[src/rtl/sisc_pkg.sv]
// Shared SISC definitions: opcode encodings, IR field positions and default widths.
package sisc_pkg;

  localparam int AW_DEF = 16;
  localparam int IW_DEF = 32;

  typedef enum logic [3:0] {
    NOOP   = 4'd0,
    LOD    = 4'd1,
    STR    = 4'd2,
    SWP    = 4'd3,
    BRA    = 4'd4,
    BRR    = 4'd5,
    BNE    = 4'd6,
    BNR    = 4'd7,
    ALU_OP = 4'd8,
    HLT    = 4'd15
  } opcode_e;

  localparam int OP_MSB  = 31;
  localparam int OP_LSB  = 28;
  localparam int MM_MSB  = 27;
  localparam int MM_LSB  = 24;
  localparam int RD_MSB  = 23;
  localparam int RD_LSB  = 20;
  localparam int RS_MSB  = 19;
  localparam int RS_LSB  = 16;
  localparam int RT_MSB  = 15;
  localparam int RT_LSB  = 12;
  localparam int IMM_MSB = 15;
  localparam int IMM_LSB = 0;

endpackage

[src/rtl/sisc_br_cond.sv]
// Branch condition evaluator: compares the status flags against the mm mask
// for the conditional branch opcodes.
module sisc_br_cond
  import sisc_pkg::*;
(
  input  logic [3:0] opcode,
  input  logic [3:0] mm,
  input  logic [3:0] stat,
  output logic       br_taken
);

  logic any_match;

  assign any_match = |(stat & mm);

  always_comb begin
    br_taken = 1'b0;
    case (opcode_e'(opcode))
      BRA, BRR: br_taken = any_match;
      BNE, BNR: br_taken = ~any_match;
      default:  br_taken = 1'b0;
    endcase
  end

endmodule

[src/rtl/sisc_fetch.sv]
// SISC instruction fetch / PC unit: PC, IR, halt flag, branch target selection.
// Optional retired-fetch counter built only when SISC_ICOUNT_EN is defined.
module sisc_fetch
  import sisc_pkg::*;
#(
  parameter int AW = AW_DEF,
  parameter int IW = IW_DEF
) (
  input  logic          clk,
  input  logic          rst_f,
  input  logic          ir_load,
  input  logic          pc_write,
  input  logic          pc_sel,
  input  logic          br_sel,
  input  logic [3:0]    stat,
  input  logic [IW-1:0] im_data,
  output logic [AW-1:0] im_addr,
  output logic [3:0]    opcode,
  output logic [3:0]    mm,
  output logic [3:0]    rd,
  output logic [3:0]    rs,
  output logic [3:0]    rt,
  output logic [15:0]   imm,
  output logic          br_taken,
  output logic          halted,
  output logic [31:0]   icount
);

  logic [AW-1:0]        pc;
  logic [IW-1:0]        ir;
  logic signed [15:0]   imm_s;
  logic signed [AW-1:0] imm_sx;
  logic [AW-1:0]        target;
  logic [AW-1:0]        pc_next;
  logic                 ir_accept;
  logic                 pc_accept;

  assign opcode  = ir[OP_MSB:OP_LSB];
  assign mm      = ir[MM_MSB:MM_LSB];
  assign rd      = ir[RD_MSB:RD_LSB];
  assign rs      = ir[RS_MSB:RS_LSB];
  assign rt      = ir[RT_MSB:RT_LSB];
  assign imm     = ir[IMM_MSB:IMM_LSB];
  assign im_addr = pc;

  assign ir_accept = ir_load  & ~halted;
  assign pc_accept = pc_write & ~halted;

  sisc_br_cond u_br_cond (
    .opcode   (opcode),
    .mm       (mm),
    .stat     (stat),
    .br_taken (br_taken)
  );

  // Relative offsets are signed and wrap modulo 2^AW.
  assign imm_s  = signed'(imm);
  assign imm_sx = AW'(imm_s);
  assign target = br_sel ? AW'(imm) : pc + $unsigned(imm_sx);

  always_comb begin
    pc_next = pc;
    if (!pc_sel)
      pc_next = pc + AW'(1);
    else if (br_taken)
      pc_next = target;
  end

  always_ff @(posedge clk or negedge rst_f) begin
    if (!rst_f) begin
      pc     <= '0;
      ir     <= '0;
      halted <= 1'b0;
    end else begin
      if (pc_accept)
        pc <= pc_next;
      if (ir_accept)
        ir <= im_data;
      if (opcode_e'(opcode) == HLT)
        halted <= 1'b1;
    end
  end

`ifdef SISC_ICOUNT_EN
  logic [31:0] icount_q;

  always_ff @(posedge clk or negedge rst_f) begin
    if (!rst_f)
      icount_q <= '0;
    else if (ir_accept && (icount_q != 32'hFFFF_FFFF))
      icount_q <= icount_q + 32'd1;
  end

  assign icount = icount_q;
`else
  assign icount = 32'd0;
`endif

endmodule

[config.mk]
export PLATFORM = asap7
export DESIGN_NAME = sisc_fetch
export DESIGN_NICKNAME = d
export VERILOG_FILES = /design/src/rtl/sisc_pkg.sv /design/src/rtl/sisc_br_cond.sv /design/src/rtl/sisc_fetch.sv
export SDC_FILE = /design/constraint.sdc
export NUM_CORES = 1
export LEC_CHECK = 0
export ABC_AREA = 1
export BUFFER_PORTS_ARGS = -buffer_cell BUFx2_ASAP7_75t_R
export CORE_ASPECT_RATIO = 0.8
export CORE_MARGIN = 2.5
export CORE_UTILIZATION = 36
export CORNER = TC
export CTS_CLUSTER_DIAMETER = 20
export DETAILED_ROUTE_END_ITERATION = 10
export HOLD_SLACK_MARGIN = 6.0
export PLACE_DENSITY_LB_ADDON = 0.05
export SYNTH_ARGS = -nofsm -noshare
export SYNTH_HDL_FRONTEND = slang
export SYNTH_SLANG_ARGS = --single-unit
[constraint.sdc]
# times in ps, capacitances in fF
create_clock -name clk -period 480 [get_ports clk]
set_input_delay 24 -clock clk [delete_from_list [all_inputs] [get_ports clk]]
set_output_delay 24 -clock clk [all_outputs]
set_load 1 [all_outputs]
---- Word level (Yosys, flattened, before mapping) ----
Index checks and enable logic that the tools add are counted.
word-level totals
  bits of input ports ..................... 42
  RAM bits ................................ 0
  word-level logic and storage cells ...... 24
  bits in latches ......................... 0
  ROM bits ................................ 0
  output and inout port bits .............. 86
  register bits ........................... 49
  memories kept ........................... 0
operators by class
  reduce and logical (&&, ||, !) cells .... 4
  add/subtract/negate cells ............... 2
  shifts and indexed selects .............. 0
  divide/modulo/power cells ............... 0
  equal/unequal tests ..................... 6
  mux-type cells .......................... 4
  $mul .................................... 0
  bitwise operators ....................... 5
  order comparisons ....................... 0
operators by type and width
  kind                                                  count
  2-to-1 mux 16 bit                                     3
  adder 16 x 1 -> 16 bit (second input constant)        1
  adder 16 bit                                          1
  equality test 4 x 3 -> 1 bit (second input constant)  4
  AND 4 bit                                             1
  equality test 4 bit (second input constant)           1
  OR reduction 2 bit                                    2
  OR reduction 4 bit                                    1
  AND 1 bit                                             2
  != test 2 x 1 -> 1 bit (second input constant)        1
  inverter 1 bit                                        2
  case mux 1 bit (2 select lines)                       1
  AND reduction 2 bit                                   1

---- Longest topological paths before layout ----
Gate-level depths: netlist of run 1.
  depth after elaboration ................. 6
  mapped depth ............................ 11
  gate-level depth less buffers ........... 11

---- By module ----
A second synthesis of run 1 with hierarchy kept.
unflattened totals
  cell total of the unflattened synthesis .. 538
  area, all modules ....................... 63.102 µm²
by module, submodules not included
  module        area each (µm²)  seq. area each (µm²)  times used  cells an instance
  sisc_fetch    61.455           18.575                1           523
  sisc_br_cond  1.648            0.000                 1           15

---- Worst setup path before layout of run 1 ----
Ideal clock, no wire load.
  kind .................................... register -> register
  from .................................... register pc[1], in the netlist im_addr[1]
  to ...................................... register pc[8], in the netlist im_addr[8]
  path slack .............................. 180.3 ps
  required time ........................... 457.9 ps
  buffers on the path ..................... 0
  stages on the path, launching flop included .. 9
  library setup time ...................... 22.1 ps
  period minus slack after synthesis ...... 299.7 ps
  arrival time ............................ 277.6 ps
  cell sequence ........................... DFFASRHQNx1 > INVx1 > FAx1 > NOR2x1 > AOI21x1 > OA21x2 > XOR2x1 > OAI21x1 > AOI21x1
on the way
  cells in the longest elaborated chain, start to end .. 4
  elaborated cells between the ends (all ways) .. 5
  classes of those cells .................. add/sub (2); mux (3)
RTL lines
  item                      line              text
  start: declaration        sisc_fetch.sv:29  logic [AW-1:0] pc;
  start signal: assignment  sisc_fetch.sv:76  pc <= pc_next;
  adder 16 bit              sisc_fetch.sv:59  assign target = br_sel ? AW'(imm) : pc + $unsigned(imm_sx);
  2-to-1 mux 16 bit         sisc_fetch.sv:59
  2-to-1 mux 16 bit         sisc_fetch.sv:65  else if (br_taken)
  2-to-1 mux 16 bit *       sisc_fetch.sv:63  if (!pc_sel)
Every way passes the cells marked *; elsewhere a longest branch is shown, timed or not. The select of a mux whose other input is x is not followed.
A chain may end at the register's enable or synchronous reset.

---- Final worst setup path of run 1 ----
  from .................................... register ir[26]
  to ...................................... register pc[12], in the netlist im_addr[12]
on the way
  cells in the longest elaborated chain, start to end .. 6
RTL lines
  item                                       line                text
  start: declaration                         sisc_fetch.sv:30    logic [IW-1:0] ir;
  start signal: assignment                   sisc_fetch.sv:78    ir <= im_data;
  AND 4 bit *                                sisc_br_cond.sv:14  assign any_match = |(stat & mm);
  OR reduction 4 bit *                       sisc_br_cond.sv:14
  inverter 1 bit                             sisc_br_cond.sv:20  BNE, BNR: br_taken = ~any_match;
  case mux 1 bit (2 select lines) *          sisc_br_cond.sv:18  case (opcode_e'(opcode))
  != test 2 x 1 -> 1 bit (no source line) *  n/a
  AND reduction 2 bit (no source line) *     n/a
Every way passes the cells marked *; elsewhere a longest branch is shown, timed or not.

==> results of run 1 <==
[report_power, final]
group	switching (mW)	internal, mW
Clock	0.0437	0.0279
Combinational	0.0577	0.0504
Sequential	0.0111	0.106
Total	0.112	0.184
[logic make-up (layout without fill, tap and decap cells)]
kind of cell / count (synthesis) / after routing / share of synthesized area
compound gates: 132 / 132 / 0.217
xor+xnor: 28 / 28 / 0.0694
fa+ha+maj: 1 / 1 / 0.00312
buf+inv: 160 / 260 / 0.156
flops: 49 / 49 / 0.283
other cells: 2 / 81 / 0.00134
simple gates: 184 / 184 / 0.270
[final cells by class]
cell class                      count  area (um^2)  area share
Tie cell                           81         3.54      0.0453
Timing Repair Buffer              161         11.8       0.151
Clock inverter                      2        0.160     0.00205
Sequential cell                    49         18.6       0.238
Tap cell                           86         2.51      0.0321
Multi-Input combinational cell    345         36.6       0.469
Inverter                           91         4.21      0.0539
Clock buffer                        6        0.685     0.00877
[worst reg2reg max path, delay by kind of cell (launching register included)]
family	cells	stage delay (ps)
and+or+nand+nor	7	163
DFF	1	74
buffers and inverters	2	52
AOI/OAI and AO/OA	2	25
[final timing paths]
path,to,slack [ps],cells after the start
min,ir[13],3,1
min reg2reg,ir[19],76,2
max reg2reg,im_addr[12],152,11
max in group asynchronous,im_addr[0],423,1
max,im_addr[12],152,11
min in group clk,ir[7],11,4
[registers in the layout, summed over array words and instances (netlist names)]
| signal | count |
|---|---|
| ir | 32 |
| im_addr | 16 |
| halted | 1 |
[Yosys cell counts, types with 2 or more instances]
master,n,share of area
XOR2x2,15,0.037
NAND2x2,5,0.011
NOR2x2,5,0.011
AND3x1,12,0.016
BUFx4f,4,0.0071
NAND3x1,4,0.0098
NOR3x1,5,0.012
AND2x4,2,0.0045
AO221x1,2,0.0045
XNOR2x2,9,0.022
OAI21x1,33,0.059
BUFx2,46,0.051
XNOR2x1,2,0.0053
INVx1,79,0.053
NOR2x1,75,0.10
BUFx6f,9,0.020
BUFx3,10,0.013
DFFASRHQNx1,49,0.28
OA21x2,8,0.012
OR4x1,2,0.0031
XOR2x1,2,0.0053
AND2x2,27,0.036
INVx2,8,0.0071
AO21x1,49,0.065
NAND2x1,43,0.057
AOI21x1,32,0.057
AOI22x1,4,0.0089
INVx3,4,0.0045
[metal layers]
layer / GRT usage / share of wire / vias up
M1: - / - / 1943
M2: 0.135 / 0.41 / 2636
M3: 0.106 / 0.42 / 232
M4: 0.0303 / 0.10 / 88
M5: 0.0245 / 0.069 / 0
M6: 0 / 0 / 0
M7: 0 / 0 / -
[timing repair]
| item | CTS | global route |
|---|---|---|
| endpoints found under the hold margin | 33 | 0 |
| hold buffers | 65 | 0 |
| setup buffers | 0 | 0 |
==> metrics, run 1 <==
status finished clean; Worst Skew ~4.5 ps; setup_tns 0 ps; Die Span Y 17.1 um; Highest Clock Rate 3050 MHz; Most common cell on crit path NAND2x2; Avg Synthesized Cell Area between 0.1 and 0.15 um^2; routed vias/inst 5.97; CP endpoint kind flop; Clock transition at path regs 30 ps; worst vdd ir 1.56 mV; Post-Route WL 1.71 mm; M2 WL 698 um; max incr delay on CP 74 ps; CTS tree done; Initial DRC Count 73; total track usage 0.0602; Worst Path Max Fanout 24; Worst Path Required 526 ps; placed inst area 72.6 um^2; Hold WC Path Type in -> async; cell chain of the critical path INVx3 > NAND2x2 > OAI21x1 > NOR2x2 > NAND2x2 > NAND3x2 > NAND2x2 > INVx3 > NAND2x1 > NOR2x1 > AOI21x1; initial core utilization 0.376; M3 Wirelength approximately 720 um; final hold vios 0; #FFs+latches synth about 50; P_leak 55.5 nW; Final Setup Violations 0; Finished Cell Area 78.1 um^2; max-cap violations 0; drt wl/cell 2.08 um; io pins 128; CTS-repair resized insts 0; clk buf depth 2; crit start category flop; mapped cell area 65.5 um^2; pre-CTS setup slack 146 ps; Post-DP HPWL 1.38 mm; Synth Flop Type DFFASRHQNx1; FF-to-FF Start ir[26]; Overflow after GRT 0; Placeable Area 174 um^2; fin nets 777; Pre-antenna DRT Iters 4; worst-margin pin slew 239 ps; Power Density roughly 3800 nW/um^2; Crit path max-delay family simple AND/OR/NAND/NOR gates; root buf cell BUFx4; worst setup path startpoint ir[26]; share of cells above drive strength 1 0.347; Die Wd around 20 um; WS Path Type reg -> reg; yosys warns 1; CP Data Arrival Time 373 ps; dpl cells around 750; relative slew slack 0.254; CTS Sinks a little under 50; Post-DRT Antenna Nets 0; wire length of the first global-routing pass 2.61 mm; pin count of the biggest net entering global routing 50; number of global-route vias before repair 4724; Buffers on Ports 95; final cell count without fillers 821; M4 wire len 175 um; die area 343 um^2; Max Slew Vio Count 0; via count 4899; fill count 992; Overall Power just under 300 uW; most frequent cells in the layout BUFx2 (160), INVx1 (79), NOR2x1 (75); Final period util 0.682; Layout area overhead 19.2%; Synth Instances 556; H-tree depth 2; RD Place Congestion 0.541; asr flop ratio synth 1.00; number of library cell types mapped by synthesis 39; Final Util 0.448; Final min period 328 ps; Residual DRC 0; Hold Slack 2.93 ps; sequential area share after synthesis 0.283; Antenna Cells 0; CTS buffer count 5; RSZ-0062 raised after global routing false; worst skew pair latency 61 ps; Worst Path Buf+Inv 2; Final WS setup 152 ps; cell row count 43; CP max stage cell DFFASRHQNx1; most common cell after layout, fill and taps aside BUFx2
Power figures use the tool's default switching activity.
==> inputs of run 2 (changes only) <==
==> constraint.sdc (replaced) <==
# times in ps, capacitances in fF
create_clock -name clk -period 310 [get_ports clk]
set_input_delay 15.5 -clock clk [delete_from_list [all_inputs] [get_ports clk]]
set_output_delay 15.5 -clock clk [all_outputs]
set_load 1 [all_outputs]
==> run 2 against run 1 <==
- combinational power up 76%
- worst setup slack worse by 140 ps
- power up 59%
- non-clock buffer count increased by 70
- global-route usage grew 0.068 points
- sequential power grew 50%
- fmax rose by 10%
- sequential share of layout area shrank 1.6 points
==> metrics, run 2 (synthesis results as in run 1) <==
number of global-route vias before repair 5001 (was 4724); final hold vios 0 (unchanged); CTS-repair resized insts 0 (unchanged); RD Place Congestion 0.559 (was 0.541); die area 343 um^2 (unchanged); worst r2r path cells 7 (was 11); grt M3 use 0.116 (was 0.106); worst skew pair latency 62 ps (was 61 ps); Antenna Cells 0 (unchanged); share of cells above drive strength 1 0.404 (was 0.347); routed vias/inst 5.79 (was 5.97); Worst Skew 3.86 ps (was 4.53 ps); r2r setup slk 13 ps (was 152 ps); Final Setup Violations 0 (unchanged); Buffers on Ports 95 (unchanged); Max Slew Vio Count 0 (unchanged); CTS tree done (unchanged); Die Span Y 17.1 um (unchanged); Worst Path Max Fanout 8 (was 24); final cell count without fillers 891 (was 821); Layout area overhead 27.9% (was 19.2%); io pins 128 (unchanged); most frequent cells in the layout BUFx2 (196), INVx1 (79), NOR2x1 (75) (was BUFx2 (160), INVx1 (79), NOR2x1 (75)); reg2reg end im_addr[15] (was im_addr[12]); relative slew slack 0.255 (was 0.254); Largest Register ir (unchanged); clk buf depth 2 (unchanged); pin count of the biggest net entering global routing 50 (unchanged); P_leak 63.6 nW (was 55.5 nW); Min-Delay Startpoint pc_sel; root buf cell BUFx4 (unchanged); Residual DRC 0 (unchanged); Initial DRC Count 76 (was 73); most common cell after layout, fill and taps aside BUFx2 (unchanged); crit start category flop (unchanged); wire length of the first global-routing pass 2.65 mm (was 2.61 mm); RSZ-0062 raised after global routing false (unchanged); Overall Power 471 uW (was 296 uW); Highest Clock Rate 3360 MHz (was 3050 MHz); CTS Sinks 49 (unchanged); CP Data Arrival Time 342 ps (was 373 ps); WS Path Type reg -> reg (unchanged); Die Wd 20.1 um (unchanged); H-tree depth 2 (unchanged); Power Density 5620 nW/um^2 (was 3790 nW/um^2); FF-to-FF Start im_addr[5] (was ir[26]); Final min period 297 ps (was 328 ps); Final period util 0.959 (was 0.682); Hold WC Path Type in -> reg (was in -> async); Post-Route WL 1.74 mm (was 1.71 mm); hold path depth 5; Top Usage Layer GRT M2 (unchanged); max reg flops 32 (unchanged); Placeable Area 174 um^2 (unchanged); drt wl/cell 1.96 um (was 2.08 um); max-cap violations 0 (unchanged); M4 Use GR 0.0284 (was 0.0303); CTS buffer count 5 (unchanged); placed inst area 75.1 um^2 (was 72.6 um^2); via count 5162 (was 4899); fin nets 847 (was 777); Overflow after GRT 0 (unchanged); status finished clean (unchanged); Post-DP HPWL 1.39 mm (was 1.38 mm); M2 GRT Util 0.130 (was 0.135); Pre-antenna DRT Iters 4 (unchanged); cell row count 43 (unchanged); Hold Path Sink im_addr[14]; Post-DRT Antenna Nets 0 (unchanged); Worst Path Required 355 ps (was 526 ps); setup_tns 0 ps (unchanged); worst-margin pin slew 238 ps (was 239 ps); Hold Slack 7.98 ps (was 2.93 ps); Finished Cell Area 83.8 um^2 (was 78.1 um^2); dpl cells 777 (was 748); total track usage 0.0609 (was 0.0602); initial core utilization 0.376 (unchanged); CP endpoint kind flop (unchanged); Clock transition at path regs 32 ps (was 30 ps); worst vdd ir 2.24 mV (was 1.56 mV)
-- run 2: changes by cell type in the layout (fill, tap and decap cells not counted), sizes merged --
cell  before  now
BUF      167  237
-- run 2: what timing repair did --
item | in CTS | in global routing
endpoints found under the hold margin | 53 | 0
hold buffers | 100 | 0
endpoints found under the setup margin | 0 | 5
setup buffers | 0 | 6
-- run 2: worst max-delay path by stage --
stage / end / from
3_3_place_gp: im_addr[7] / im_addr[5]
3_5_place_dp: im_addr[7] / im_addr[5]
6_report: im_addr[15] / im_addr[5]
4_1_cts: im_addr[11] / im_addr[5]
5_1_grt: im_addr[14] / im_addr[5]
2_1_floorplan: im_addr[8] / im_addr[1]
-- run 2: metal layers --
metal / vias up / part of all wire / wire [um]
M3: 266 / 0.44 / 768
M4: 84 / 0.096 / 168
M1: 2084 / - / -
M5: 2 / 0.067 / 116
M7: - / 0 / 0
M6: 2 / 0 / 0
M2: 2724 / 0.40 / 689
-- run 2: layout make-up --
cell class / instances / area, um^2
Timing Repair Buffer: 231 / 17.6
Clock inverter: 2 / 0.175
Multi-Input combinational cell: 345 / 36.6
Sequential cell: 49 / 18.6
Inverter: 91 / 4.21
Clock buffer: 6 / 0.583
Tap cell: 86 / 2.51
Tie cell: 81 / 3.54
Fill cell: 1023 / 90.5
-- run 2: worst max-delay path, stage by stage, from the launching register on --
cell	delay, ps
DFFASRHQNx1	94
NOR2x1	28
AND4x1	46
AND3x1	41
NAND2x1	22
AOI21x1	18
OAI21x1	16
AOI21x1	13
-- run 2: power by group --
group | internal, mW | switching [mW]
logic | 0.0923 | 0.0978
registers | 0.164 | 0.0122
clock network | 0.0358 | 0.0690
-- run 2: metrics by stage --
step                utilization  setup slack [ps]
detailed placement        0.431              4.10
CTS                       0.477              2.22
finish                    0.481              12.7
global placement          0.431              9.89
global route              0.481             0.925
floorplan                     -              10.3
==> inputs of run 3 (changes only) <==
--- a/config.mk
+++ b/config.mk
@@ -14,7 +14,7 @@
 export CTS_CLUSTER_DIAMETER = 20
 export DETAILED_ROUTE_END_ITERATION = 10
 export HOLD_SLACK_MARGIN = 6.0
-export PLACE_DENSITY_LB_ADDON = 0.05
+export PLACE_DENSITY = 0.59
 export SYNTH_ARGS = -nofsm -noshare
 export SYNTH_HDL_FRONTEND = slang
 export SYNTH_SLANG_ARGS = --single-unit
==> run 3 against run 2 <==
- flip-flop and latch count unchanged
- cell area down 0.57%
- clock skew fell by 0.70 ps
- power up 1.3%
- first-iteration DRC count shrank 13%
- clock power grew 8%
- sequential share of layout area rose by 0.13 points
- largest power group unchanged
==> metrics, run 3 (synthesis results as in run 1) <==
clk buf depth 2 (unchanged); max reg flops 32 (unchanged); Final Setup Violations 0 (unchanged); Clock transition at path regs 30 ps (was 32 ps); Pre-antenna DRT Iters 3 (was 4); Switching Fraction 0.371 (was 0.380); most frequent cells in the layout BUFx2 (195), INVx1 (79), NOR2x1 (75) (was BUFx2 (196), INVx1 (79), NOR2x1 (75)); cell row count 43 (unchanged); CTS buffer count 5 (unchanged); worst skew pair latency 61 ps (was 62 ps); Overflow after GRT 0 (unchanged); drt wl/cell 1.95 um (was 1.96 um); Final WS setup 15.1 ps (was 12.7 ps); CTS-repair resized insts 0 (unchanged); Layout area overhead 27.2% (was 27.9%); status finished clean (unchanged); Finished Cell Area 83.4 um^2 (was 83.8 um^2); Antenna Cells 0 (unchanged); Comb pwr share 0.394 (was 0.404); CTS Sinks 49 (unchanged); CP Data Arrival Time 340 ps (was 342 ps); CP endpoint kind flop (unchanged); max-cap violations 0 (unchanged); Final period util 0.951 (was 0.959); initial core utilization 0.376 (unchanged); Placeable Area 174 um^2 (unchanged); Post-Route WL 1.72 mm (was 1.74 mm); H-tree depth 2 (unchanged); pre-CTS setup slack 7.85 ps (was 4.10 ps); Buffers on Ports 95 (unchanged); die area 343 um^2 (unchanged); wire length of the first global-routing pass 2.62 mm (was 2.65 mm); io pins 128 (unchanged); Largest Register ir (unchanged); M2 WL 672 um (was 689 um); crit start category flop (unchanged); RSZ-0062 raised after global routing false (unchanged); fin nets 839 (was 847); root buf cell BUFx4 (unchanged); total track usage 0.0599 (was 0.0609); relative slew slack 0.280 (was 0.255); P_leak 63.1 nW (was 63.6 nW); worst-margin pin slew 230 ps (was 238 ps); Sw Pwr 177 uW (was 179 uW); Post-DRT Antenna Nets 0 (unchanged); share of cells above drive strength 1 0.398 (was 0.404); Die Wd 20.1 um (unchanged); Final min period 295 ps (was 297 ps); WS Path Type reg -> reg (unchanged); max incr delay on CP 88 ps (was 94 ps); Initial DRC Count 66 (was 76); pin count of the biggest net entering global routing 50 (unchanged); routed vias/inst 5.99 (was 5.79); cell chain of the critical path XNOR2x2 > NOR2x2 > INVx2 > OAI21x1 > NAND2x1 > NAND2x1 > AND2x2 > OAI21x1 > AOI21x1 (was NOR2x1 > AND4x1 > AND3x1 > NAND2x1 > AOI21x1 > OAI21x1 > AOI21x1); Overall Power 477 uW (was 471 uW); Worst Skew 3.17 ps (was 3.86 ps); M3 Wirelength 761 um (was 768 um); Hold WC Path Type in -> async (was in -> reg); via count 5292 (was 5162); Post-DP HPWL 1.37 mm (was 1.39 mm); Die Span Y 17.1 um (unchanged); sequential power share 0.370 (was 0.373); CTS tree done (unchanged); Highest Clock Rate 3390 MHz (was 3360 MHz); RD Place Congestion 0.572 (was 0.559); CP max stage cell DFFASRHQNx1 (unchanged); Clk pwr share 0.236 (was 0.223); M4 wire len 169 um (was 168 um); Residual DRC 0 (unchanged); Power Density 5720 nW/um^2 (was 5620 nW/um^2); worst vdd ir 2.98 mV (was 2.24 mV); Hold Slack 10.1 ps (was 7.98 ps); final hold vios 0 (unchanged); Internal 300 uW (was 292 uW); setup_tns 0 ps (unchanged); Worst Path Max Fanout 7 (was 8); Max Slew Vio Count 0 (unchanged); most common cell after layout, fill and taps aside BUFx2 (unchanged); number of global-route vias before repair 4974 (was 5001); placed inst area 74.8 um^2 (was 75.1 um^2); Worst Path Required 355 ps (about the same)
## run 3: critical path: cells and delay by family, from the launching register on
family,cells,cell delay [ps]
and+or+nand+nor,4,78
DFF,1,88
xor gates and xnor gates,1,56
buffers and inverters,1,9
AOI/OAI and AO/OA,3,44
## run 3: what timing repair did
item                                    CTS  global route
setup buffers                             0             3
endpoints found under the setup margin    0             4
hold endpoints to repair                 71             0
hold buffers                            100             0
## run 3: final cells by class
| cell class | instances | area [um^2] |
|---|---|---|
| fillers | 969 | 90.9 |
| multi-input cells | 345 | 36.6 |
| flip-flops and latches | 49 | 18.6 |
| repair buffers | 223 | 17.0 |
| inverters | 91 | 4.21 |
| tie cells | 81 | 3.54 |
| well taps | 86 | 2.51 |
| clock buffers | 6 | 0.714 |
| clock inverters | 2 | 0.146 |
## run 3: path summary, 6_finish.rpt
| path | slack (ps) | endpoint | cells past startpoint | startpoint |
|---|---|---|---|---|
| hold / removal | 10 | im_addr[1] | 2 | rst_f |
| setup / recovery | 15 | im_addr[13] | 9 | im_addr[4] |
| max in group asynchronous | 251 | ir[22] | 2 | rst_f |
| min in group clk | 17 | im_addr[15] | 4 | pc_sel |
| setup reg to reg | 15 | im_addr[13] | 9 | im_addr[4] |
| hold reg to reg | 75 | im_addr[6] | 2 | im_addr[6] |
## run 3: routing by layer
| metal | track usage | vias to the layer above | share of wire |
|---|---|---|---|
| M1 | - | 2068 | - |
| M7 | 0 | - | 0 |
| M5 | 0.0246 | 2 | 0.069 |
| M3 | 0.115 | 285 | 0.44 |
| M4 | 0.0275 | 92 | 0.098 |
| M2 | 0.126 | 2843 | 0.39 |
| M6 | 0 | 2 | 0 |
## run 3: power groups by stage
| stage | registers (mW) | logic [mW] | clock network (mW) |
|---|---|---|---|
| after floorplan | 0.177 | 0.138 | 0 |
| after global placement | 0.182 | 0.162 | 0 |
| after detailed placement | 0.182 | 0.163 | 0 |
| after CTS | 0.177 | 0.186 | 0.115 |
| after global routing | 0.177 | 0.199 | 0.121 |
| final | 0.176 | 0.188 | 0.113 |
## run 3: metrics by stage
step / std cells / utilization
2_1_floorplan: 635 / -
3_3_place_gp: 772 / 0.429
3_5_place_dp: 772 / 0.429
4_1_cts: 880 / 0.476
5_1_grt: 883 / 0.478
6_report: 883 / 0.478
